Note: the PDK is modified. The flow below ran on ASAP7 with modified .lib files, in which the cells' delays, pin capacitances and power were randomly rescaled. The results are therefore not those of the original ASAP7. The other PDK files (.lef, .gds, wire RC) are unchanged.

**config.mk**
```make
export PLATFORM = asap7
export DESIGN_NAME = posit_encoder
export DESIGN_NICKNAME = d
export VERILOG_FILES = /design/src/rtl/posit_encoder.sv
export SDC_FILE = /design/constraint.sdc
export NUM_CORES = 1
export LEC_CHECK = 0
export BUFFER_PORTS_ARGS = -buffer_cell BUFx2_ASAP7_75t_R
export CAP_MARGIN = 20
export CORE_MARGIN = 1
export CORE_UTILIZATION = 63
export CORNER = TC
export CTS_CLUSTER_SIZE = 40
export DETAILED_ROUTE_END_ITERATION = 10
export GPL_ROUTABILITY_DRIVEN = 1
export MAX_ROUTING_LAYER = M5
export PLACE_DENSITY = 0.84
export SYNTH_ARGS = -nofsm -noshare
export SYNTH_HDL_FRONTEND = slang
export SYNTH_SLANG_ARGS = --single-unit
export TC_NLDM_LIB_FILES = /design/modified/asap7sc7p5t_AO_RVT_TT_nldm_211120.lib /design/modified/asap7sc7p5t_INVBUF_RVT_TT_nldm_220122.lib /design/modified/asap7sc7p5t_OA_RVT_TT_nldm_211120.lib /design/modified/asap7sc7p5t_SIMPLE_RVT_TT_nldm_211120.lib /design/modified/asap7sc7p5t_SEQ_RVT_TT_nldm_220123.lib
```
**constraint.sdc**
```tcl
# times in ps, capacitances in fF
create_clock -name clk -period 990 [get_ports clk]
set_clock_uncertainty 5 [all_clocks]
set_input_delay 0 -clock clk [delete_from_list [all_inputs] [get_ports clk]]
set_output_delay 0 -clock clk [all_outputs]
set_load 0.5 [all_outputs]
```
**src/rtl/posit_encoder.sv**
```systemverilog
// Serially packs a normalized product (sign, regime k, 3-bit exp, 64-bit mantissa) into a 32-bit ES=3 posit.
// Fixed 35-cycle done->valid latency; result held on valid until ack, done_in ignored while busy.
module posit_encoder (
    input  logic        clk,
    input  logic        rst,
    input  logic        done_in,
    input  logic [63:0] mant_in,
    input  logic [2:0]  exp_in,
    input  logic [5:0]  k_in,
    input  logic        sign_in,
    output logic        recieved,
    output logic [31:0] posit_out,
    output logic        valid,
    input  logic        ack,
    output logic        busy
);
    typedef enum logic [2:0] {
        S_IDLE, S_CAPTURE, S_BUILD, S_ROUND, S_SIGN, S_OUT
    } state_t;

    state_t      r_state, w_next;
    logic        r_armed;
    logic [63:0] r_mant;
    logic [2:0]  r_exp;
    logic [5:0]  r_k;
    logic        r_sign;
    logic [4:0]  r_cnt;
    logic [30:0] r_body;

    logic [6:0]   w_k_ext;
    logic [6:0]   w_run_len;
    logic [127:0] w_tail;
    logic [127:0] w_stream;
    logic         w_guard;
    logic         w_sticky;
    logic [31:0]  w_inc;
    logic [30:0]  w_rounded;
    logic [31:0]  w_posit;

    // Whole bit stream, MSB = stream position 0: regime run, terminator, exp, fraction, zeros.
    assign w_k_ext   = {r_k[5], r_k};
    assign w_run_len = r_k[5] ? (7'd0 - w_k_ext) : (w_k_ext + 7'd1);
    assign w_tail    = {r_k[5], r_exp, r_mant[61:0], 62'd0};
    assign w_stream  = (r_k[5] ? 128'd0 : ~({128{1'b1}} >> w_run_len)) | (w_tail >> w_run_len);
    assign w_guard   = w_stream[96];
    assign w_sticky  = |w_stream[95:0];
    assign w_inc     = {1'b0, r_body} + 32'd1;
    assign w_posit   = r_sign ? (~{1'b0, r_body} + 32'd1) : {1'b0, r_body};

    always_comb begin
        w_rounded = r_body;
        if (w_guard && (w_sticky || r_body[0]))
            w_rounded = w_inc[31] ? 31'h7FFF_FFFF : w_inc[30:0];
        if (r_mant == 64'd0)
            w_rounded = 31'd0;
        else if (!r_k[5] && (r_k[4:0] >= 5'd30))
            w_rounded = 31'h7FFF_FFFF;
        else if (r_k[5] && (r_k[4:0] <= 5'd1))
            w_rounded = 31'd1;
        else if (w_rounded == 31'd0)
            w_rounded = 31'd1;
    end

    always_comb begin
        w_next = r_state;
        case (r_state)
            S_IDLE:    if (done_in && r_armed) w_next = S_CAPTURE;
            S_CAPTURE: w_next = S_BUILD;
            S_BUILD:   if (r_cnt == 5'd30) w_next = S_ROUND;
            S_ROUND:   w_next = S_SIGN;
            S_SIGN:    w_next = S_OUT;
            S_OUT:     if (ack) w_next = S_IDLE;
            default:   w_next = S_IDLE;
        endcase
    end

    always_ff @(posedge clk or posedge rst) begin
        if (rst) begin
            r_state   <= S_IDLE;
            r_armed   <= 1'b1;
            r_mant    <= 64'd0;
            r_exp     <= 3'd0;
            r_k       <= 6'd0;
            r_sign    <= 1'b0;
            r_cnt     <= 5'd0;
            r_body    <= 31'd0;
            recieved  <= 1'b0;
            valid     <= 1'b0;
            busy      <= 1'b0;
            posit_out <= 32'd0;
        end else begin
            r_state  <= w_next;
            recieved <= (w_next == S_CAPTURE);
            valid    <= (w_next == S_OUT);
            busy     <= (w_next != S_IDLE);
            // Armed only re-arms after done_in is seen low, so the trailing done cycle cannot re-capture.
            if (r_state == S_CAPTURE)
                r_armed <= 1'b0;
            else if (!done_in)
                r_armed <= 1'b1;
            case (r_state)
                S_CAPTURE: begin
                    r_mant <= mant_in;
                    r_exp  <= exp_in;
                    r_k    <= k_in;
                    r_sign <= sign_in;
                    r_cnt  <= 5'd0;
                end
                S_BUILD: begin
                    r_body[5'd30 - r_cnt] <= w_stream[7'd127 - {2'b00, r_cnt}];
                    r_cnt <= r_cnt + 5'd1;
                end
                S_ROUND: r_body <= w_rounded;
                S_SIGN:  posit_out <= w_posit;
                default: ;
            endcase
        end
    end
endmodule
```
**asap7_excerpts/config.mk**
```make
# Excerpt of asap7/config.mk
# The design's config.mk overrides what is set with ?=.
export DONT_USE_CELLS          = *x1p*_ASAP7* *xp*_ASAP7*
export DONT_USE_CELLS          += SDF* ICG*
export MIN_ROUTING_LAYER       ?= M2
export MIN_CLK_ROUTING_LAYER   ?= M4
export MAX_ROUTING_LAYER       ?= M7
```
**asap7_excerpts/tech.lef**
```lef
# Excerpt of asap7/lef/asap7_tech_1x_201209.lef
LAYER M1
  TYPE ROUTING ;
  DIRECTION VERTICAL ;
  PITCH 0.036 ;
  WIDTH 0.018 ;
END M1
LAYER M2
  TYPE ROUTING ;
  DIRECTION HORIZONTAL ;
  WIDTH 0.018 ;
  PITCH 0.045 0.036 ;
END M2
LAYER M3
  TYPE ROUTING ;
  DIRECTION VERTICAL ;
  PITCH 0.036 ;
  WIDTH 0.018 ;
END M3
LAYER M4
  TYPE ROUTING ;
  DIRECTION HORIZONTAL ;
  PITCH 0.048 ;
  WIDTH 0.024 ;
END M4
LAYER M5
  TYPE ROUTING ;
  DIRECTION VERTICAL ;
  PITCH 0.048 ;
  WIDTH 0.024 ;
END M5
LAYER M6
  TYPE ROUTING ;
  DIRECTION HORIZONTAL ;
  PITCH 0.064 ;
  WIDTH 0.032 ;
END M6
LAYER M7
  TYPE ROUTING ;
  DIRECTION VERTICAL ;
  PITCH 0.064 ;
  WIDTH 0.032 ;
  TYPE ROUTING ;
  DIRECTION VERTICAL ;
END M7
# Excerpt of asap7/lef/asap7sc7p5t_28_R_1x_220121a.lef
SITE asap7sc7p5t
  CLASS CORE ;
  SIZE 0.054 BY 0.270 ;
END asap7sc7p5t
```
**asap7_excerpts/setRC.tcl**
```tcl
# Excerpt of asap7/setRC.tcl
# Resistance in kohm and capacitance in fF, per um of wire. Final timing uses extracted values instead.
set_layer_rc -layer M2 -resistance 4.62311E-02 -capacitance 1.84542E-01
set_layer_rc -layer M3 -resistance 3.63251E-02 -capacitance 1.53955E-01
set_layer_rc -layer M4 -resistance 2.03083E-02 -capacitance 1.89434E-01
set_layer_rc -layer M5 -resistance 1.93005E-02 -capacitance 1.71593E-01
set_layer_rc -layer M6 -resistance 1.18619E-02 -capacitance 1.76146E-01
set_layer_rc -layer M7 -resistance 1.25311E-02 -capacitance 1.47030E-01
set_wire_rc -signal -resistance 3.23151E-02 -capacitance 1.73323E-01
set_wire_rc -clock -resistance 5.13971E-02 -capacitance 1.44549E-01
```
**asap7_excerpts/modified/cells.lib**
```liberty
/* modified .lib: these are not the original PDK's values */
/* Excerpt of the modified library that the flow read. Cells: for some kinds of gate, the type with
   the most instances after synthesis of run 1. Some cells of the worst setup path after layout of
   run 1 are included. Delay tables are given for some arcs of that path, cut to the rows and
   columns near its slews and loads. Where several tables fit an arc's edges, the slowest sets its
   delay; tables that set no delay on this path are left out. Further tables are examples, with
   their first few index points only. All files have the units and conditions of the first.
   Everything else is left out. */
/* /design/modified/asap7sc7p5t_AO_RVT_TT_nldm_211120.lib (modified) */
library (asap7sc7p5t_AO_RVT_TT_nldm_211120) {
  delay_model : table_lookup;
  capacitive_load_unit (1,ff);
  leakage_power_unit : "1pW";
  time_unit : "1ps";
  voltage_unit : "1V";
  nom_voltage : 0.7;
  lu_table_template (delay_template_7x7_x1) {
    variable_1 : input_net_transition;
    variable_2 : total_output_net_capacitance;
  }
  power_lut_template (power_template_7x7_x1) {
    variable_1 : input_transition_time;
    variable_2 : total_output_net_capacitance;
  }
  cell (AO21x1_ASAP7_75t_R) {
    area : 0.08748;
    leakage_power () {
      value : 162.586;
    }
    pin (Y) {
      direction : output;
      function : "(A1 * A2) + (B)";
      internal_power () {
        related_pin : "B";
        when : "(!A1 * !A2)";
        rise_power (power_template_7x7_x1) {
          index_1 ("5, 10, 20");
          index_2 ("0.72, 1.44");
          values ( \
            "0.115222, 0.119844", \
            "0.11048, 0.11484", \
            "0.105833, 0.109508" \
          );
        }
      }
    }
    pin (A1) {
      direction : input;
      capacitance : 0.717272;
      rise_capacitance : 0.717272;
      fall_capacitance : 0.706248;
    }
    pin (A2) {
      direction : input;
      capacitance : 0.735326;
      rise_capacitance : 0.735326;
      fall_capacitance : 0.734797;
    }
    pin (B) {
      direction : input;
      capacitance : 0.736251;
      rise_capacitance : 0.728218;
      fall_capacitance : 0.736251;
    }
  }
  cell (AO221x1_ASAP7_75t_R) {
    area : 0.1458;
    pin (Y) {
      direction : output;
      function : "(A1 * A2) + (B1 * B2) + (C)";
      timing () {
        related_pin : "C";
        timing_sense : positive_unate;
        timing_type : combinational;
        when : "(A1 * !A2 * B1 * !B2)";
        cell_fall (delay_template_7x7_x1) {
          index_1 ("5, 10, 20, 40");
          index_2 ("1.44, 2.88, 5.76");
          values ( \
            "33.9063, 40.0228, 50.6625", \
            "35.1984, 41.3311, 51.9598", \
            "37.7463, 43.8695, 54.504", \
            "42.624, 48.7713, 59.3207" \
          );
        }
      }
    }
    pin (A1) {
      direction : input;
      capacitance : 0.608764;
      rise_capacitance : 0.599748;
      fall_capacitance : 0.608764;
    }
    pin (A2) {
      direction : input;
      capacitance : 0.564512;
      rise_capacitance : 0.561656;
      fall_capacitance : 0.564512;
    }
    pin (B1) {
      direction : input;
      capacitance : 0.668008;
      rise_capacitance : 0.667762;
      fall_capacitance : 0.668008;
    }
    pin (B2) {
      direction : input;
      capacitance : 0.625591;
      rise_capacitance : 0.625591;
      fall_capacitance : 0.618432;
    }
    pin (C) {
      direction : input;
      capacitance : 0.621339;
      rise_capacitance : 0.613075;
      fall_capacitance : 0.621339;
    }
  }
}
/* /design/modified/asap7sc7p5t_INVBUF_RVT_TT_nldm_220122.lib (modified) */
library (asap7sc7p5t_INVBUF_RVT_TT_nldm_211120) {
  lu_table_template (delay_template_7x7_x1) {
    variable_1 : input_net_transition;
    variable_2 : total_output_net_capacitance;
  }
  cell (BUFx2_ASAP7_75t_R) {
    area : 0.0729;
    leakage_power () {
      value : 216.917;
    }
    pin (Y) {
      direction : output;
      function : "A";
    }
    pin (A) {
      direction : input;
      capacitance : 0.512908;
      rise_capacitance : 0.512908;
      fall_capacitance : 0.512861;
    }
  }
  cell (BUFx3_ASAP7_75t_R) {
    area : 0.08748;
    pin (Y) {
      direction : output;
      function : "A";
      timing () {
        related_pin : "A";
        timing_sense : positive_unate;
        timing_type : combinational;
        cell_fall (delay_template_7x7_x1) {
          index_1 ("10, 20, 40");
          index_2 ("5.76, 11.52");
          values ( \
            "25.783, 32.856", \
            "29.6512, 36.5447", \
            "36.483, 43.5822" \
          );
        }
      }
    }
    pin (A) {
      direction : input;
      capacitance : 0.604406;
      rise_capacitance : 0.604406;
      fall_capacitance : 0.604383;
    }
  }
  cell (INVx1_ASAP7_75t_R) {
    area : 0.04374;
    leakage_power () {
      value : 79.2961;
    }
    pin (Y) {
      direction : output;
      function : "!A";
      timing () {
        related_pin : "A";
        timing_sense : negative_unate;
        timing_type : combinational;
        cell_rise (delay_template_7x7_x1) {
          index_1 ("5, 10");
          index_2 ("0.72, 1.44, 2.88");
          values ( \
            "9.9463, 14.1714, 22.4287", \
            "12.5271, 16.7269, 24.9306" \
          );
        }
      }
    }
    pin (A) {
      direction : input;
      capacitance : 0.750113;
      rise_capacitance : 0.750113;
      fall_capacitance : 0.749773;
    }
  }
}
/* /design/modified/asap7sc7p5t_OA_RVT_TT_nldm_211120.lib (modified) */
library (asap7sc7p5t_OA_RVT_TT_nldm_211120) {
  lu_table_template (delay_template_7x7_x1) {
    variable_1 : input_net_transition;
    variable_2 : total_output_net_capacitance;
  }
  cell (OA211x2_ASAP7_75t_R) {
    area : 0.11664;
    pin (Y) {
      direction : output;
      function : "(A1 * B * C) + (A2 * B * C)";
      timing () {
        related_pin : "A2";
        timing_sense : positive_unate;
        timing_type : combinational;
        cell_fall (delay_template_7x7_x1) {
          index_1 ("20, 40, 80, 160");
          index_2 ("1.44, 2.88");
          values ( \
            "38.299, 42.53", \
            "45.4258, 49.6043", \
            "57.0247, 61.4174", \
            "73.3025, 78.0544" \
          );
        }
      }
    }
    pin (A1) {
      direction : input;
      capacitance : 0.63452;
      rise_capacitance : 0.62806;
      fall_capacitance : 0.63452;
    }
    pin (A2) {
      direction : input;
      capacitance : 0.67198;
      rise_capacitance : 0.671646;
      fall_capacitance : 0.67198;
    }
    pin (B) {
      direction : input;
      capacitance : 0.511956;
      rise_capacitance : 0.511956;
      fall_capacitance : 0.503814;
    }
    pin (C) {
      direction : input;
      capacitance : 0.52579;
      rise_capacitance : 0.52579;
      fall_capacitance : 0.514613;
    }
  }
  cell (OA21x2_ASAP7_75t_R) {
    area : 0.10206;
    leakage_power () {
      value : 419.66;
    }
    pin (Y) {
      direction : output;
      function : "(A1 * B) + (A2 * B)";
    }
    pin (A1) {
      direction : input;
      capacitance : 0.721089;
      rise_capacitance : 0.711288;
      fall_capacitance : 0.721089;
    }
    pin (A2) {
      direction : input;
      capacitance : 0.760358;
      rise_capacitance : 0.759101;
      fall_capacitance : 0.760358;
    }
    pin (B) {
      direction : input;
      capacitance : 0.74445;
      rise_capacitance : 0.74445;
      fall_capacitance : 0.734644;
    }
  }
}
/* /design/modified/asap7sc7p5t_SIMPLE_RVT_TT_nldm_211120.lib (modified) */
library (asap7sc7p5t_SIMPLE_RVT_TT_nldm_211120) {
  lu_table_template (delay_template_7x7_x1) {
    variable_1 : input_net_transition;
    variable_2 : total_output_net_capacitance;
  }
  power_lut_template (power_template_7x7_x1) {
    variable_1 : input_transition_time;
    variable_2 : total_output_net_capacitance;
  }
  cell (AND3x1_ASAP7_75t_R) {
    area : 0.08748;
    leakage_power () {
      value : 159.201;
    }
    pin (Y) {
      direction : output;
      function : "(A * B * C)";
      timing () {
        related_pin : "A";
        timing_sense : positive_unate;
        timing_type : combinational;
        cell_rise (delay_template_7x7_x1) {
          index_1 ("5, 10");
          index_2 ("0.72, 1.44");
          values ( \
            "23.6555, 27.7404", \
            "25.0549, 29.191" \
          );
        }
      }
    }
    pin (A) {
      direction : input;
      capacitance : 0.560267;
      rise_capacitance : 0.559647;
      fall_capacitance : 0.560267;
    }
    pin (B) {
      direction : input;
      capacitance : 0.525364;
      rise_capacitance : 0.525364;
      fall_capacitance : 0.514046;
    }
    pin (C) {
      direction : input;
      capacitance : 0.524675;
      rise_capacitance : 0.524675;
      fall_capacitance : 0.512313;
    }
  }
  cell (MAJx2_ASAP7_75t_R) {
    area : 0.13122;
    leakage_power () {
      value : 538.796;
    }
    pin (Y) {
      direction : output;
      function : "(A * B) + (A * C) + (B * C)";
      timing () {
        related_pin : "A";
        timing_sense : positive_unate;
        timing_type : combinational;
        cell_rise (delay_template_7x7_x1) {
          index_1 ("5, 10, 20");
          index_2 ("1.44, 2.88");
          values ( \
            "28.5665, 33.6356", \
            "30.5111, 35.57", \
            "34.7751, 39.8143" \
          );
        }
      }
    }
    pin (A) {
      direction : input;
      capacitance : 0.525904;
      rise_capacitance : 0.525584;
      fall_capacitance : 0.525904;
    }
    pin (B) {
      direction : input;
      capacitance : 0.992385;
      rise_capacitance : 0.984518;
      fall_capacitance : 0.992385;
    }
    pin (C) {
      direction : input;
      capacitance : 0.843929;
      rise_capacitance : 0.843929;
      fall_capacitance : 0.843197;
    }
  }
  cell (NAND2x1_ASAP7_75t_R) {
    area : 0.08748;
    leakage_power () {
      value : 165.136;
    }
    pin (Y) {
      direction : output;
      function : "(!A) + (!B)";
      timing () {
        related_pin : "A";
        timing_sense : negative_unate;
        timing_type : combinational;
        cell_fall (delay_template_7x7_x1) {
          index_1 ("80, 160");
          index_2 ("1.44, 2.88");
          values ( \
            "39.3848, 52.1572", \
            "48.168, 66.0866" \
          );
        }
      }
      internal_power () {
        related_pin : "B";
        rise_power (power_template_7x7_x1) {
          index_1 ("5, 10, 20");
          index_2 ("0.72, 1.44");
          values ( \
            "0.197773, 0.20564", \
            "0.189992, 0.196156", \
            "0.182295, 0.186985" \
          );
        }
      }
    }
    pin (A) {
      direction : input;
      capacitance : 1.13871;
      rise_capacitance : 1.13871;
      fall_capacitance : 1.09707;
    }
    pin (B) {
      direction : input;
      capacitance : 1.13888;
      rise_capacitance : 1.13717;
      fall_capacitance : 1.13888;
    }
  }
  cell (NOR2x1_ASAP7_75t_R) {
    area : 0.08748;
    leakage_power () {
      value : 138.686;
    }
    pin (Y) {
      direction : output;
      function : "(!A * !B)";
      timing () {
        related_pin : "A";
        timing_sense : negative_unate;
        timing_type : combinational;
        cell_rise (delay_template_7x7_x1) {
          index_1 ("5, 10, 20");
          index_2 ("0.72, 1.44");
          values ( \
            "16.6181, 21.6417", \
            "19.3104, 24.3736", \
            "23.5849, 29.219" \
          );
        }
      }
    }
    pin (A) {
      direction : input;
      capacitance : 1.23167;
      rise_capacitance : 1.1854;
      fall_capacitance : 1.23167;
    }
    pin (B) {
      direction : input;
      capacitance : 1.25113;
      rise_capacitance : 1.25113;
      fall_capacitance : 1.24809;
    }
  }
  cell (OR3x1_ASAP7_75t_R) {
    area : 0.08748;
    leakage_power () {
      value : 234.124;
    }
    pin (Y) {
      direction : output;
      function : "(A) + (B) + (C)";
    }
    pin (A) {
      direction : input;
      capacitance : 0.520528;
      rise_capacitance : 0.520528;
      fall_capacitance : 0.518683;
    }
    pin (B) {
      direction : input;
      capacitance : 0.486695;
      rise_capacitance : 0.476734;
      fall_capacitance : 0.486695;
    }
    pin (C) {
      direction : input;
      capacitance : 0.486946;
      rise_capacitance : 0.476056;
      fall_capacitance : 0.486946;
    }
  }
  cell (OR5x1_ASAP7_75t_R) {
    area : 0.11664;
    pin (Y) {
      direction : output;
      function : "(A) + (B) + (C) + (D) + (E)";
      timing () {
        related_pin : "B";
        timing_sense : positive_unate;
        timing_type : combinational;
        cell_fall (delay_template_7x7_x1) {
          index_1 ("20, 40");
          index_2 ("0.72, 1.44");
          values ( \
            "59.5502, 65.7806", \
            "65.5631, 71.7068" \
          );
        }
      }
    }
    pin (A) {
      direction : input;
      capacitance : 0.454662;
      rise_capacitance : 0.454662;
      fall_capacitance : 0.453461;
    }
    pin (B) {
      direction : input;
      capacitance : 0.413307;
      rise_capacitance : 0.403177;
      fall_capacitance : 0.413307;
    }
    pin (C) {
      direction : input;
      capacitance : 0.411845;
      rise_capacitance : 0.401425;
      fall_capacitance : 0.411845;
    }
    pin (D) {
      direction : input;
      capacitance : 0.4124;
      rise_capacitance : 0.402196;
      fall_capacitance : 0.4124;
    }
    pin (E) {
      direction : input;
      capacitance : 0.445231;
      rise_capacitance : 0.434288;
      fall_capacitance : 0.445231;
    }
  }
  cell (TIEHIx1_ASAP7_75t_R) {
    area : 0.04374;
    leakage_power () {
      value : 1.86765;
    }
    pin (H) {
      direction : output;
      function : "1";
    }
  }
  cell (XNOR2x2_ASAP7_75t_R) {
    area : 0.16038;
    leakage_power () {
      value : 328.786;
    }
    pin (Y) {
      direction : output;
      function : "(A * B) + (!A * !B)";
      timing () {
        related_pin : "B";
        timing_sense : negative_unate;
        timing_type : combinational;
        when : "!A";
        cell_rise (delay_template_7x7_x1) {
          index_1 ("20, 40");
          index_2 ("11.52, 23.04");
          values ( \
            "73.9525, 105.509", \
            "80.7684, 112.302" \
          );
        }
      }
    }
    pin (A) {
      direction : input;
      capacitance : 0.865663;
      rise_capacitance : 0.86187;
      fall_capacitance : 0.865663;
    }
    pin (B) {
      direction : input;
      capacitance : 0.83691;
      rise_capacitance : 0.83691;
      fall_capacitance : 0.743835;
    }
  }
}
/* /design/modified/asap7sc7p5t_SEQ_RVT_TT_nldm_220123.lib (modified) */
library (asap7sc7p5t_SEQ_RVT_TT_nldm_220123) {
  lu_table_template (delay_template_7x7) {
    variable_1 : input_net_transition;
    variable_2 : total_output_net_capacitance;
  }
  power_lut_template (passive_power_template_7x1) {
    variable_1 : input_transition_time;
  }
  cell (DFFASRHQNx1_ASAP7_75t_R) {
    area : 0.37908;
    leakage_power () {
      value : 473.23;
    }
    pin (QN) {
      direction : output;
      function : "IQN";
      timing () {
        related_pin : "CLK";
        timing_sense : non_unate;
        timing_type : rising_edge;
        cell_fall (delay_template_7x7) {
          index_1 ("10, 20, 40");
          index_2 ("0.72, 1.44");
          values ( \
            "66.4542, 73.6252", \
            "70.5838, 77.7568", \
            "77.5431, 84.7247" \
          );
        }
      }
    }
    pin (CLK) {
      direction : input;
      capacitance : 0.41198;
      rise_capacitance : 0.41198;
      fall_capacitance : 0.410375;
      internal_power () {
        when : "(!D * !RESETN * !SETN * !QN)";
        rise_power (passive_power_template_7x1) {
          index_1 ("5, 10");
          values ( \
            "0.451254, 0.446343" \
          );
        }
      }
    }
    pin (D) {
      direction : input;
      capacitance : 0.499894;
      rise_capacitance : 0.499894;
      fall_capacitance : 0.497292;
    }
    pin (RESETN) {
      direction : input;
      capacitance : 0.658413;
      rise_capacitance : 0.658413;
      fall_capacitance : 0.656218;
    }
    pin (SETN) {
      direction : input;
      capacitance : 0.960711;
      rise_capacitance : 0.958744;
      fall_capacitance : 0.960711;
    }
    ff (IQN,IQNN) {
      clear : "!SETN";
      clocked_on : "CLK";
      next_state : "!D";
      preset : "!RESETN";
    }
  }
}
```
(results with the modified .lib)
# Word level (Yosys, flattened, before mapping)
# Index checks and enable logic that the tools add are counted.
# Widths: inputs -> output; s select.
# word_totals
regBits	149
in_bits	78
wordCells	74
# classes
add_sub_neg	7
order_cmp	5
eq_ne	9
shifts	2
muxes	22
bitwise	3
n_reduce_logical	14
# ops
cell	count
$mux 31	6
$mux 128	1
$not 128->128	1
$or 128x128->128	1
$shr 128x7->128	1
$shr 128x7->128 const A	1
$reduce_or 96->1	1
$logic_not 64->1	1
$pmux 31 s2	1
$add 31x1->32 const B	1
$add 32x1->32 const B	1
$mux 32	1
$not 31->32	1
$bwmux 31	1
$logic_not 31->1	1
$pmux 3 s6	1
$sub 1x6->7 const A	2
$pmux 5 s2	1
$eq 3x3->1 const B	3
$mux 3	3
$lt 7x8->1 const B	1
$add 6x2->7 const B	1
$bmux 1 s7	1
$mux 7	1
18 further kinds	28

# Logic depth before layout (Yosys ltp)
# Gate-level depths: netlist of run 1.
# logic_depth
word_depth	16
mapped_depth	20

# Worst setup path after synthesis of run 1
# OpenSTA, ideal clock, no wires.
# synth_path
kind	register to register
startpoint	reg r_body[3]
endpoint	reg r_body[0]
arrival_ps	910.0
path_slack_ps	41.0
stages_incl_launch_ff	15
period_less_slack_ps	949.0
path_cell_list	DFFASRHQNx1 -> OR4x1 -> OR4x1 -> OR4x1 -> OR3x1 -> OR4x1 -> OR5x1 -> OR4x1 -> OR2x2 -> OR3x1 -> AND2x2 -> OR4x1 -> OR4x1 -> OR5x1 -> OAI21x1
# synth_between
elab_chain_cells	9
# synth_lines
element	line	text
start: declaration	28	logic [30:0] r_body;
start signal: indexed assignment	110	r_body[5'd30 - r_cnt] <= w_stream[7'd127 - {2'b00, r_cnt}];
start signal: assignment	113	S_ROUND: r_body <= w_rounded;
$add 31x1->32	47	assign w_inc = {1'b0, r_body} + 32'd1;
$mux 31	53	w_rounded = w_inc[31] ? 31'h7FFF_FFFF : w_inc[30:0];
$mux 31 *	52	if (w_guard && (w_sticky || r_body[0]))
$logic_not 31->1	60	else if (w_rounded == 31'd0)
$mux 31 *	60	
$mux 31 *	58	else if (r_k[5] && (r_k[4:0] <= 5'd1))
$mux 31 *	56	else if (!r_k[5] && (r_k[4:0] >= 5'd30))
$mux 31 *	54	if (r_mant == 64'd0)
$pmux 31 s2 *	101	case (r_state)
# Mark *: on every way between the ends. The rest lies on a longest branch, timed or not.
# A chain may end at the register's enable or synchronous reset.

# Worst setup path in the final report of run 1
# layout_path
startpoint	reg r_k[0]
endpoint	reg r_body[0]
# layout_between
elab_chain_cells	16
word_cells_on_any_way	25
cone_classes	add/sub: 2; order compare: 2; shift: 2; mux: 11; bitwise: 2; reduce/logical: 6
# layout_lines
element	line	text
start: declaration	25	logic [5:0] r_k;
start signal: assignment	105	r_k <= k_in;
$add 6x2->7 / $sub 1x6->7 (equally long branches)	42	assign w_run_len = r_k[5] ? (7'd0 - w_k_ext) : (w_k_ext + 7'd1);
$mux 7	42	
$shr 128x7->128	44	assign w_stream = (r_k[5] ? 128'd0 : ~({128{1'b1}} >> w_run_len)) | (w_tail >> w_run_len);
$not 128->128	44	
$mux 128	44	
$or 128x128->128	44	
$reduce_or 96->1	46	assign w_sticky = |w_stream[95:0];
$logic_or 1x1->1	52	
$logic_and 1x1->1	52	
$mux 31	52	
$logic_not 31->1	60	
$mux 31	60	
$mux 31	58	
$mux 31	56	
$mux 31	54	
$pmux 31 s2 *	101	
# Mark *: on every way between the ends. The rest lies on a longest branch, timed or not. The select of a mux whose other input is x is not followed.

# Cells and area after synthesis of run 1, for the excerpt's cell types
# synth_cell_usage
cell	count	area_um2
NAND2x1	276	24.144
AO21x1	178	15.571
BUFx2	162	11.810
AND3x1	150	13.122
DFFASRHQNx1	149	56.483
OA21x2	120	12.247
OR3x1	106	9.273
INVx1	105	4.593
AO221x1	67	9.769
NOR2x1	65	5.686
OA211x2	54	6.299
XNOR2x2	20	3.208
OR5x1	15	1.750
BUFx3	4	0.350
MAJx2	1	0.131
TIEHIx1	1	0.044
other types (27)	485	58.130
total	1958	232.609

# Cell delays on the worst setup path of the routed design of run 1
# With extracted wires. A load is pins plus wire; the timer also models wire resistance, so a delay can differ from the table's value at that load.
# layout_path_start
kind	register to register
launch_clock_arrival_ps	94.7
# layout_arcs
cell	pins	edges	input_wire_delay_ps	input_transition_ps	fanout	load_cap_fF	cell_delay_ps
DFFASRHQNx1	CLK -> QN	rise -> fall	0.0	17.9	1	1.24	74.8
BUFx6f	A -> Y	fall -> fall	0.1	31.5	18	14.25	32.6
XNOR2x2	B -> Y	fall -> rise	4.1	27.7	11	13.65	80.2
NAND2x1	B -> Y	rise -> fall	4.8	96.2	5	4.49	75.6
NAND3x1	B -> Y	fall -> rise	0.6	99.9	3	2.54	92.9
NAND2x1	A -> Y	rise -> fall	0.2	96.5	2	1.78	44.4
OA211x2	A2 -> Y	fall -> fall	0.1	49.3	1	0.98	46.8
AO221x1	C -> Y	fall -> fall	0.1	14.7	2	1.82	37.9
OR5x1	B -> Y	fall -> fall	0.2	21.0	1	0.86	61.0
OR4x1	D -> Y	fall -> fall	0.1	23.2	4	5.37	82.1
OA21x2	A2 -> Y	fall -> fall	1.0	64.8	1	0.59	40.1
OR4x1	D -> Y	fall -> fall	0.0	11.0	2	2.24	62.2
BUFx3	A -> Y	fall -> fall	0.5	34.7	12	10.74	40.3
AO21x1	A2 -> Y	fall -> fall	0.7	32.4	1	0.58	26.6
OA211x2	C -> Y	fall -> fall	0.0	10.2	1	0.82	39.5
OR5x1	D -> Y	fall -> fall	0.1	14.2	1	1.41	69.9
OAI21x1	A2 -> Y	fall -> rise	0.1	29.3	1	0.70	16.9
# layout_path_end
arrival_ps	1031.3
required_ps	1055.2
path_slack_ps	23.9

(results with the modified .lib)
==> flow_summary.ini, run 1 <==
[layout]
fin_cells = 2673
multiInputGateArea_um2 = 159.1
final_common_cell = BUFx2
syn2layout_area_growth_pct = 19.86
register_area_um2 = 56.48
final_area_um2 = 278.8
antennaDiodeCount = 0
n_fill_cell = 1628
most-common-layout-cells = 495 x BUFx2, 276 x NAND2x1, 178 x AO21x1
drive_gt1_frac = 0.3857
final_util = 0.7695
nets = 2598

[worst_hold_path]
min_delay_path_depth = 6
hold-path-endpoint = r_mant[0]
hold_path_class = input pin to register
hp-start = mant_in[0]

[status]
status = completed

[grt]
grt_use_total = 0.2411
grt_start_max_net_pins = 79
grt_pass1_vias = 20743
grt_pass1_wl_mm = 10.89
grt_overflow = 0

[setup_path]
start_kind = register
critical_path_class = register to register
r2r_setup_slack_ps = 24
worstPathRequired_ps = 1055
end_kind = register
timing.rr.end = r_body[0]
reg2reg_from = r_k[0]
r2r_cells = 16
crit_arrival_ps = 1031
startpoint = r_k[0]
cp_max_fo = 18

[clock_tree]
clock_latency_ps = 96
postCtsHoldBufs = 378
root_buffer = BUFx4
clk_path_buf_depth = 2
cts_tree = built
htree_levels = 4
cts_resized = 0
clock_sinks = 149
path_clk_slew_ps = 18
cts_made_buffers = 17
postCtsSetupBuffers = 0

[synthesis]
synth_warnings = 1
ys.flop_type = DFFASRHQNx1
synth_xor_area_frac = 0.02206
async_flop_share = 1.000
avgSynthCellArea_um2 = 0.1188
synth_comb_area_leader = simple AND/OR/NAND/NOR gates
synth_compound_area_frac = 0.3202
synth-simple-area-share = 0.3410
seq_area_frac_synth = 0.2428
synth_cells = 1958
ys_ff_latch = 149
syn_area_um2 = 232.6
synth_fa_ha_area_frac = 0.0005641
synthDistinctLibCells = 43

[sta]
fin_crit_ps = 966.1
drv_slew = 0
rsz0062_at_grt = false
timing.fmax_ghz = 1.035
fin_crit_sh = 0.9759
hold_violations = 0
fin_setup_tns_ps = 0
slew_headroom = 0.07559
finalSetupViolations = 0
tightest_slew_ps = 295.8

[floorplan]
chipWidth_um = 21.22
dieArea_um2 = 450.1
start_util = 0.6420
dieHeight_um = 21.22
coreArea_um2 = 362.3
io_pins = 113
rows = 70

[detailed_routing]
wl_m3_mm = 3.602
vias = 23427
drt-initial-drc-count = 945
detail_route.drc_violations = 0
wl_m2_mm = 1.953
dr.pass1.iters = 4
wirelength_mm = 7.088
wl_m4_mm = 1.126
avgViaCountPerCell = 8.764
ant_nets = 0
post_drt_wl_per_cell_um = 2.652

[place]
port_buffers = 112
gp_congestion = 0.7630
placed_area_um2 = 246.4
place_inst = 2263
dp_hpwl_mm = 4.501

[run]
drv_cap = 0
-- synth_stat cells, drive strengths merged, types with 57 or more instances --
| library cell | n | share of area |
|---|---|---|
| NOR2 | 65 | 0.024 |
| AO221 | 67 | 0.042 |
| OR4 | 57 | 0.025 |
| OA21 | 120 | 0.053 |
| INV | 105 | 0.020 |
| AO21 | 178 | 0.067 |
| NAND2 | 276 | 0.10 |
| AND3 | 150 | 0.056 |
| BUF | 168 | 0.053 |
| DFFASRHQN | 149 | 0.24 |
| OR3 | 106 | 0.040 |
| AND2 | 77 | 0.029 |
-- sequential cells by signal, indices dropped and copies added (netlist names) --
| register | count |
|---|---|
| r_mant | 64 |
| posit_out | 32 |
| r_body | 31 |
| r_k | 6 |
| r_cnt | 5 |
| r_exp | 3 |
| r_state | 3 |
| busy | 1 |
| r_armed | 1 |
| r_sign | 1 |
| recieved | 1 |
| valid | 1 |
-- worst max path at each step --
stage / cells past startpoint / end / slack [ps]
floorplan: 14 / r_body[0] / 41
global placement: 16 / r_body[0] / 58
detailed placement: 16 / r_body[0] / 47
CTS: 16 / r_body[0] / 46
global route: 16 / r_body[0] / 16
finish: 16 / r_body[0] / 24
-- critical path: stages (launching register included) --
cell	delay [ps]
DFFASRHQNx1	75
BUFx6f	33
XNOR2x2	80
NAND2x1	76
NAND3x1	93
NAND2x1	44
OA211x2	47
AO221x1	38
OR5x1	61
OR4x1	82
OA21x2	40
OR4x1	62
BUFx3	40
AO21x1	27
OA211x2	40
OR5x1	70
OAI21x1	17
-- layout make-up --
cell class	count	area share
multi-input combinational	1535	0.5705
sequential	149	0.2026
timing repair buffer	563	0.1548
tie	149	0.02338
inverter	105	0.01663
clock buffer	26	0.01600
tap	140	0.01464
clock inverter	6	0.001464
-- layer usage --
metal | global-route usage | vias up | part of all wire
M7 | - | - | 0
M6 | - | 0 | 0
M5 | 0.06465 | 0 | 0.057
M4 | 0.04410 | 414 | 0.16
M3 | 0.3978 | 2857 | 0.51
M2 | 0.3936 | 11964 | 0.28
M1 | - | 8192 | -
-- kinds of logic after synthesis --
group / after synthesis
buffers and inverters: 273
flip-flops: 149
other: 1
AO/OA/AOI/OAI: 636
adder cells (fa/ha/maj): 1
XOR/XNOR: 32
AND/OR/NAND/NOR: 866
-- stage by stage --
stage	hold slack [ps]	worst slack (ps)
after floorplan	-10.47	41.01
after global placement	10.40	57.74
after detailed placement	10.95	47.24
after CTS	2.012	46.19
after global routing	0.2141	15.97
final	3.758	23.89
Power of run 1 is not shown: default switching activity piles up to over one toggle a cycle in this logic, so the estimate is an artifact.
==> run 2, diff against run 1 <==
- BUFFER_PORTS_ARGS: -buffer_cell BUFx2_ASAP7_75t_R -> -buffer_cell BUFx4_ASAP7_75t_R
(results with the modified .lib)
==> run 2 against run 1 <==
  * The flow now finishes with violations (setup timing)
  * Sequential cell count is the same
  * Maximum frequency shrank 2.6%
  * Hold slack gained 0.73 ps
  * Core utilization grew 1.5 points
  * Worst setup slack lost 26 ps
  * First-iteration DRC count grew 5.9%
  * Via count grew 1.8%
  * Sequential share of layout area shrank 0.39 points
  * Non-clock buffer count is the same
  * Critical path depth grew 2
  * Global-route usage is essentially flat
  * Critical path type unchanged
  * Largest cell class unchanged
==> flow_summary.ini, run 2 (synthesized netlist as in run 1, its figures left out) <==
[floorplan]
rows = 70
dieHeight_um = 21.22
dieArea_um2 = 450.1
io_pins = 113
coreArea_um2 = 362.3
start_util = 0.6420
chipWidth_um = 21.22

[setup_path]
cp_max_fo = 29
critical_path_class = register to register
critPathSlowestCell = DFFASRHQNx1
start_kind = register
path_cells = BUFx3, XOR2x2, BUFx6f, BUFx8, NAND2x2, AO221x1, AO33x2, OR3x1, NOR2x1, AO32x1, NAND2x1, AO32x1, OR4x1, BUFx3, AO31x2, AO211x2, OR5x1, OAI21x1
worstPathRequired_ps = 1054
crit_arrival_ps = 1055
slowest_delay_ps = 92
end_kind = register

[sta]
drv_slew = 0
hold_violations = 0
slew_headroom = 0.2235
fin_crit_sh = 1.002
fin_ws_ps = -1.808
tightest_slew_ps = 248.5
finalSetupViolations = 1
fin_setup_tns_ps = -1.808
timing.fmax_ghz = 1.008
fin_crit_ps = 991.8

[worst_hold_path]
hold_path_class = input pin to register

[clock_tree]
root_buffer = BUFx4
htree_levels = 4
cts_made_buffers = 17
clock_sinks = 149
clock_latency_ps = 98
path_clk_slew_ps = 18
clk_path_buf_depth = 2
cts_tree = built

[grt]
grt_use_total = 0.2412
grt_pass1_wl_mm = 10.88
grt_overflow = 0
grt_pass1_vias = 20654
grt_start_max_net_pins = 71

[detailed_routing]
drt-initial-drc-count = 1001
avgViaCountPerCell = 8.922
wirelength_mm = 7.505
ant_nets = 0
vias = 23840
detail_route.drc_violations = 0
dr.pass1.iters = 5
post_drt_wl_per_cell_um = 2.809

[layout]
regMostFlops = r_mant
antennaDiodeCount = 0
multiInputGateArea_um2 = 160.4
largest_reg_flops = 64
final_common_cell = BUFx2
drive_gt1_frac = 0.3942
register_area_um2 = 56.48
most-common-layout-cells = 369 x BUFx2, 255 x NAND2x1, 178 x AO21x1
nets = 2598
n_fill_cell = 1573
syn2layout_area_growth_pct = 22.21
largestRegisters = r_mant x64, posit_out x32, r_body x31
fin_cells = 2672

[status]
status = complete, but fails checks
violations = setup timing

[place]
dp_hpwl_mm = 4.438
dp_slack_ps = 3.907
port_buffers = 112
place_inst = 2264
gp_congestion = 0.7225

[run]
drv_cap = 0
## run 2: area by class of cell
cell class | count | area share
clock buffers | 24 | 0.01821
tie cells | 149 | 0.02293
well taps | 140 | 0.01436
clock inverters | 7 | 0.001744
flip-flops and latches | 149 | 0.1987
multi-input cells | 1535 | 0.5643
repair buffers | 563 | 0.1635
inverters | 105 | 0.01631
## run 2: per-layer routing
layer	track usage	part of all wire	wire [um]
M7	-	0	0
M2	0.3944	0.26	1969
M4	0.04298	0.17	1279
M6	-	0	0
M3	0.4025	0.51	3800
M5	0.05921	0.061	455
## run 2: what timing repair did
item | CTS | global route
gates cloned | 0 | 0
hold buffers | 366 | 3
gates resized for setup | 0 | 23
setup buffers | 0 | 8
setup endpoints to repair | 1 | 1
hold endpoints to repair | 126 | 3
pin swaps | 1 | 5
## run 2: critical path: cells and delay by family, from the launching register on
family | cells | cell delay (ps)
XOR/XNOR | 1 | 75
AND/OR/NAND/NOR | 6 | 324
buffers and inverters | 4 | 190
flip-flops | 1 | 92
AO/OA/AOI/OAI | 7 | 252
## run 2: worst paths after layout
check | from | slack [ps] | endpoint | cells after the start
setup / recovery | r_k[0] | -2 | r_body[0] | 18
hold / removal | done_in | 4 | r_armed | 7
setup reg to reg | r_k[0] | -2 | r_body[0] | 18
hold reg to reg | posit_out[31] | 66 | posit_out[31] | 1
max in group asynchronous | rst | 887 | r_body[18] | 6
min in group asynchronous | rst | 7 | r_sign | 6
## run 2: stage by stage
step | hold slack (ps) | utilization | cell area (um^2)
after CTS | 0.1122 | 0.7783 | 282.0
after detailed placement | 16.33 | 0.6890 | 249.6
after global routing | 1.115 | 0.7846 | 284.3
after floorplan | -10.47 | - | 239.1
after global placement | 16.16 | 0.6890 | 249.6
final | 4.483 | 0.7846 | 284.3
Power of run 2 is left out for the same reason.
==> run 3, diff against run 2 <==
- CORE_ASPECT_RATIO: default -> 1.25
- REMOVE_ABC_BUFFERS: default -> 1
(results with the modified .lib)
==> run 3 against run 2 <==
  * The flow now finishes without violations
  * Count of clock-buffer cells in the layout unchanged
  * First-iteration DRC count down 7.3%
  * Highest routed layer unchanged
  * Cell count down 1.9%
  * Critical path depth down 2
==> flow_summary.ini, run 3 (synthesized netlist as in run 1, its figures left out) <==
[setup_path]
r2r_setup_slack_ps = 16
crit_arrival_ps = 1028
critical_path_class = register to register
worstPathRequired_ps = 1044
cp_max_fo = 13
timing.rr.end = r_body[0]
reg2reg_from = r_k[0]
r2r_cells = 16
start_kind = register
end_kind = register

[detailed_routing]
post_drt_wl_per_cell_um = 2.582
drt-initial-drc-count = 928
wirelength_mm = 6.767
dr.pass1.iters = 8
vias = 22498
avgViaCountPerCell = 8.584
ant_nets = 0
detail_route.drc_violations = 0

[layout]
largest_reg_flops = 64
n_fill_cell = 1678
fin_cells = 2621
syn2layout_area_growth_pct = 20.92
final_common_cell = BUFx2
register_area_um2 = 56.48
regMostFlops = r_mant
nets = 2529
final_area_um2 = 281.3
largestRegisters = r_mant x64, posit_out x32, r_body x31
drive_gt1_frac = 0.3683
antennaDiodeCount = 0
multiInputGateArea_um2 = 159.1
most-common-layout-cells = 302 x BUFx2, 276 x NAND2x1, 178 x AO21x1

[clock_tree]
root_buffer = BUFx8
cts_made_buffers = 17
htree_levels = 4
clock_latency_ps = 87
cts_tree = built
path_clk_slew_ps = 14
clk_path_buf_depth = 2
clock_sinks = 149

[sta]
hold_violations = 0
fin_crit_ps = 974.4
drv_slew = 0
slew_headroom = 0.2039
finalSetupViolations = 0
rsz0062_at_grt = false
fin_crit_sh = 0.9843
timing.fmax_ghz = 1.026
fin_setup_tns_ps = 0
whs_ps = 7.462
tightest_slew_ps = 254.8

[place]
gp_congestion = 0.7618
placed_area_um2 = 250.4
place_inst = 2283
port_buffers = 112
dp_hpwl_mm = 4.557

[floorplan]
chipWidth_um = 19.19
dieHeight_um = 23.48
rows = 79
io_pins = 113
coreArea_um2 = 365.1
dieArea_um2 = 450.5
start_util = 0.6371

[run]
drv_cap = 0

[status]
status = completed

[worst_hold_path]
hold_path_class = input pin to asynchronous set/reset pin

[grt]
grt_pass1_wl_mm = 10.42
grt_pass1_vias = 20103
grt_overflow = 0
grt_start_max_net_pins = 93
grt_use_total = 0.2331
[run 3: changes by cell type in the layout (fill, tap and decap cells not counted), sizes merged]
cell	previous run	this run
BUF	587	518
[run 3: how the worst max path moves through the flow]
stage	startpoint	endpoint	slack (ps)
floorplan	r_k[1]	r_body[0]	-380
global placement	r_k[0]	r_body[0]	28
detailed placement	r_k[0]	r_body[0]	12
CTS	r_k[0]	r_body[0]	4
global route	r_k[0]	r_body[0]	3
finish	r_k[0]	r_body[0]	16
[run 3: routing by layer]
layer / vias up / routed length (um) / global-route usage
M2: 11672 / 1865 / 0.3610
M3: 2420 / 3592 / 0.3990
M7: - / 0 / -
M6: 0 / 0 / -
M4: 353 / 893 / 0.03737
M5: 0 / 416 / 0.06877
M1: 8053 / - / -
[run 3: critical path: stages, from the launching register on]
cell	delay, ps
DFFASRHQNx1	99
BUFx3	47
OR2x2	57
NAND2x1	92
OR4x1	42
AND4x1	54
NOR3x1	44
OR3x1	55
OR5x1	67
OR4x1	80
OA21x2	39
OR4x1	76
BUFx3	43
AO31x2	26
AO211x2	24
OR5x1	71
OAI21x1	19
[run 3: layout make-up]
cell class	count	share of cell area
Inverter	105	0.01648
Timing Repair Buffer	494	0.1477
Tie cell	149	0.02317
Sequential cell	149	0.2008
Tap cell	158	0.01638
Multi-Input combinational cell	1535	0.5655
Clock inverter	7	0.001866
Clock buffer	24	0.02799
[run 3: stage by stage]
stage	utilization	setup slack [ps]
2_1_floorplan	-	-380.1
3_3_place_gp	0.6857	27.62
3_5_place_dp	0.6857	11.71
4_1_cts	0.7690	4.434
5_1_grt	0.7703	3.324
6_report	0.7703	15.55
[run 3: timing repair]
item	4_1_cts	5_1_grt
endpoints found under the setup margin	0	1
hold buffers	302	0
gates resized for setup	0	0
setup buffers	0	5
hold endpoints to repair	136	0
Power of run 3 is left out for the same reason.
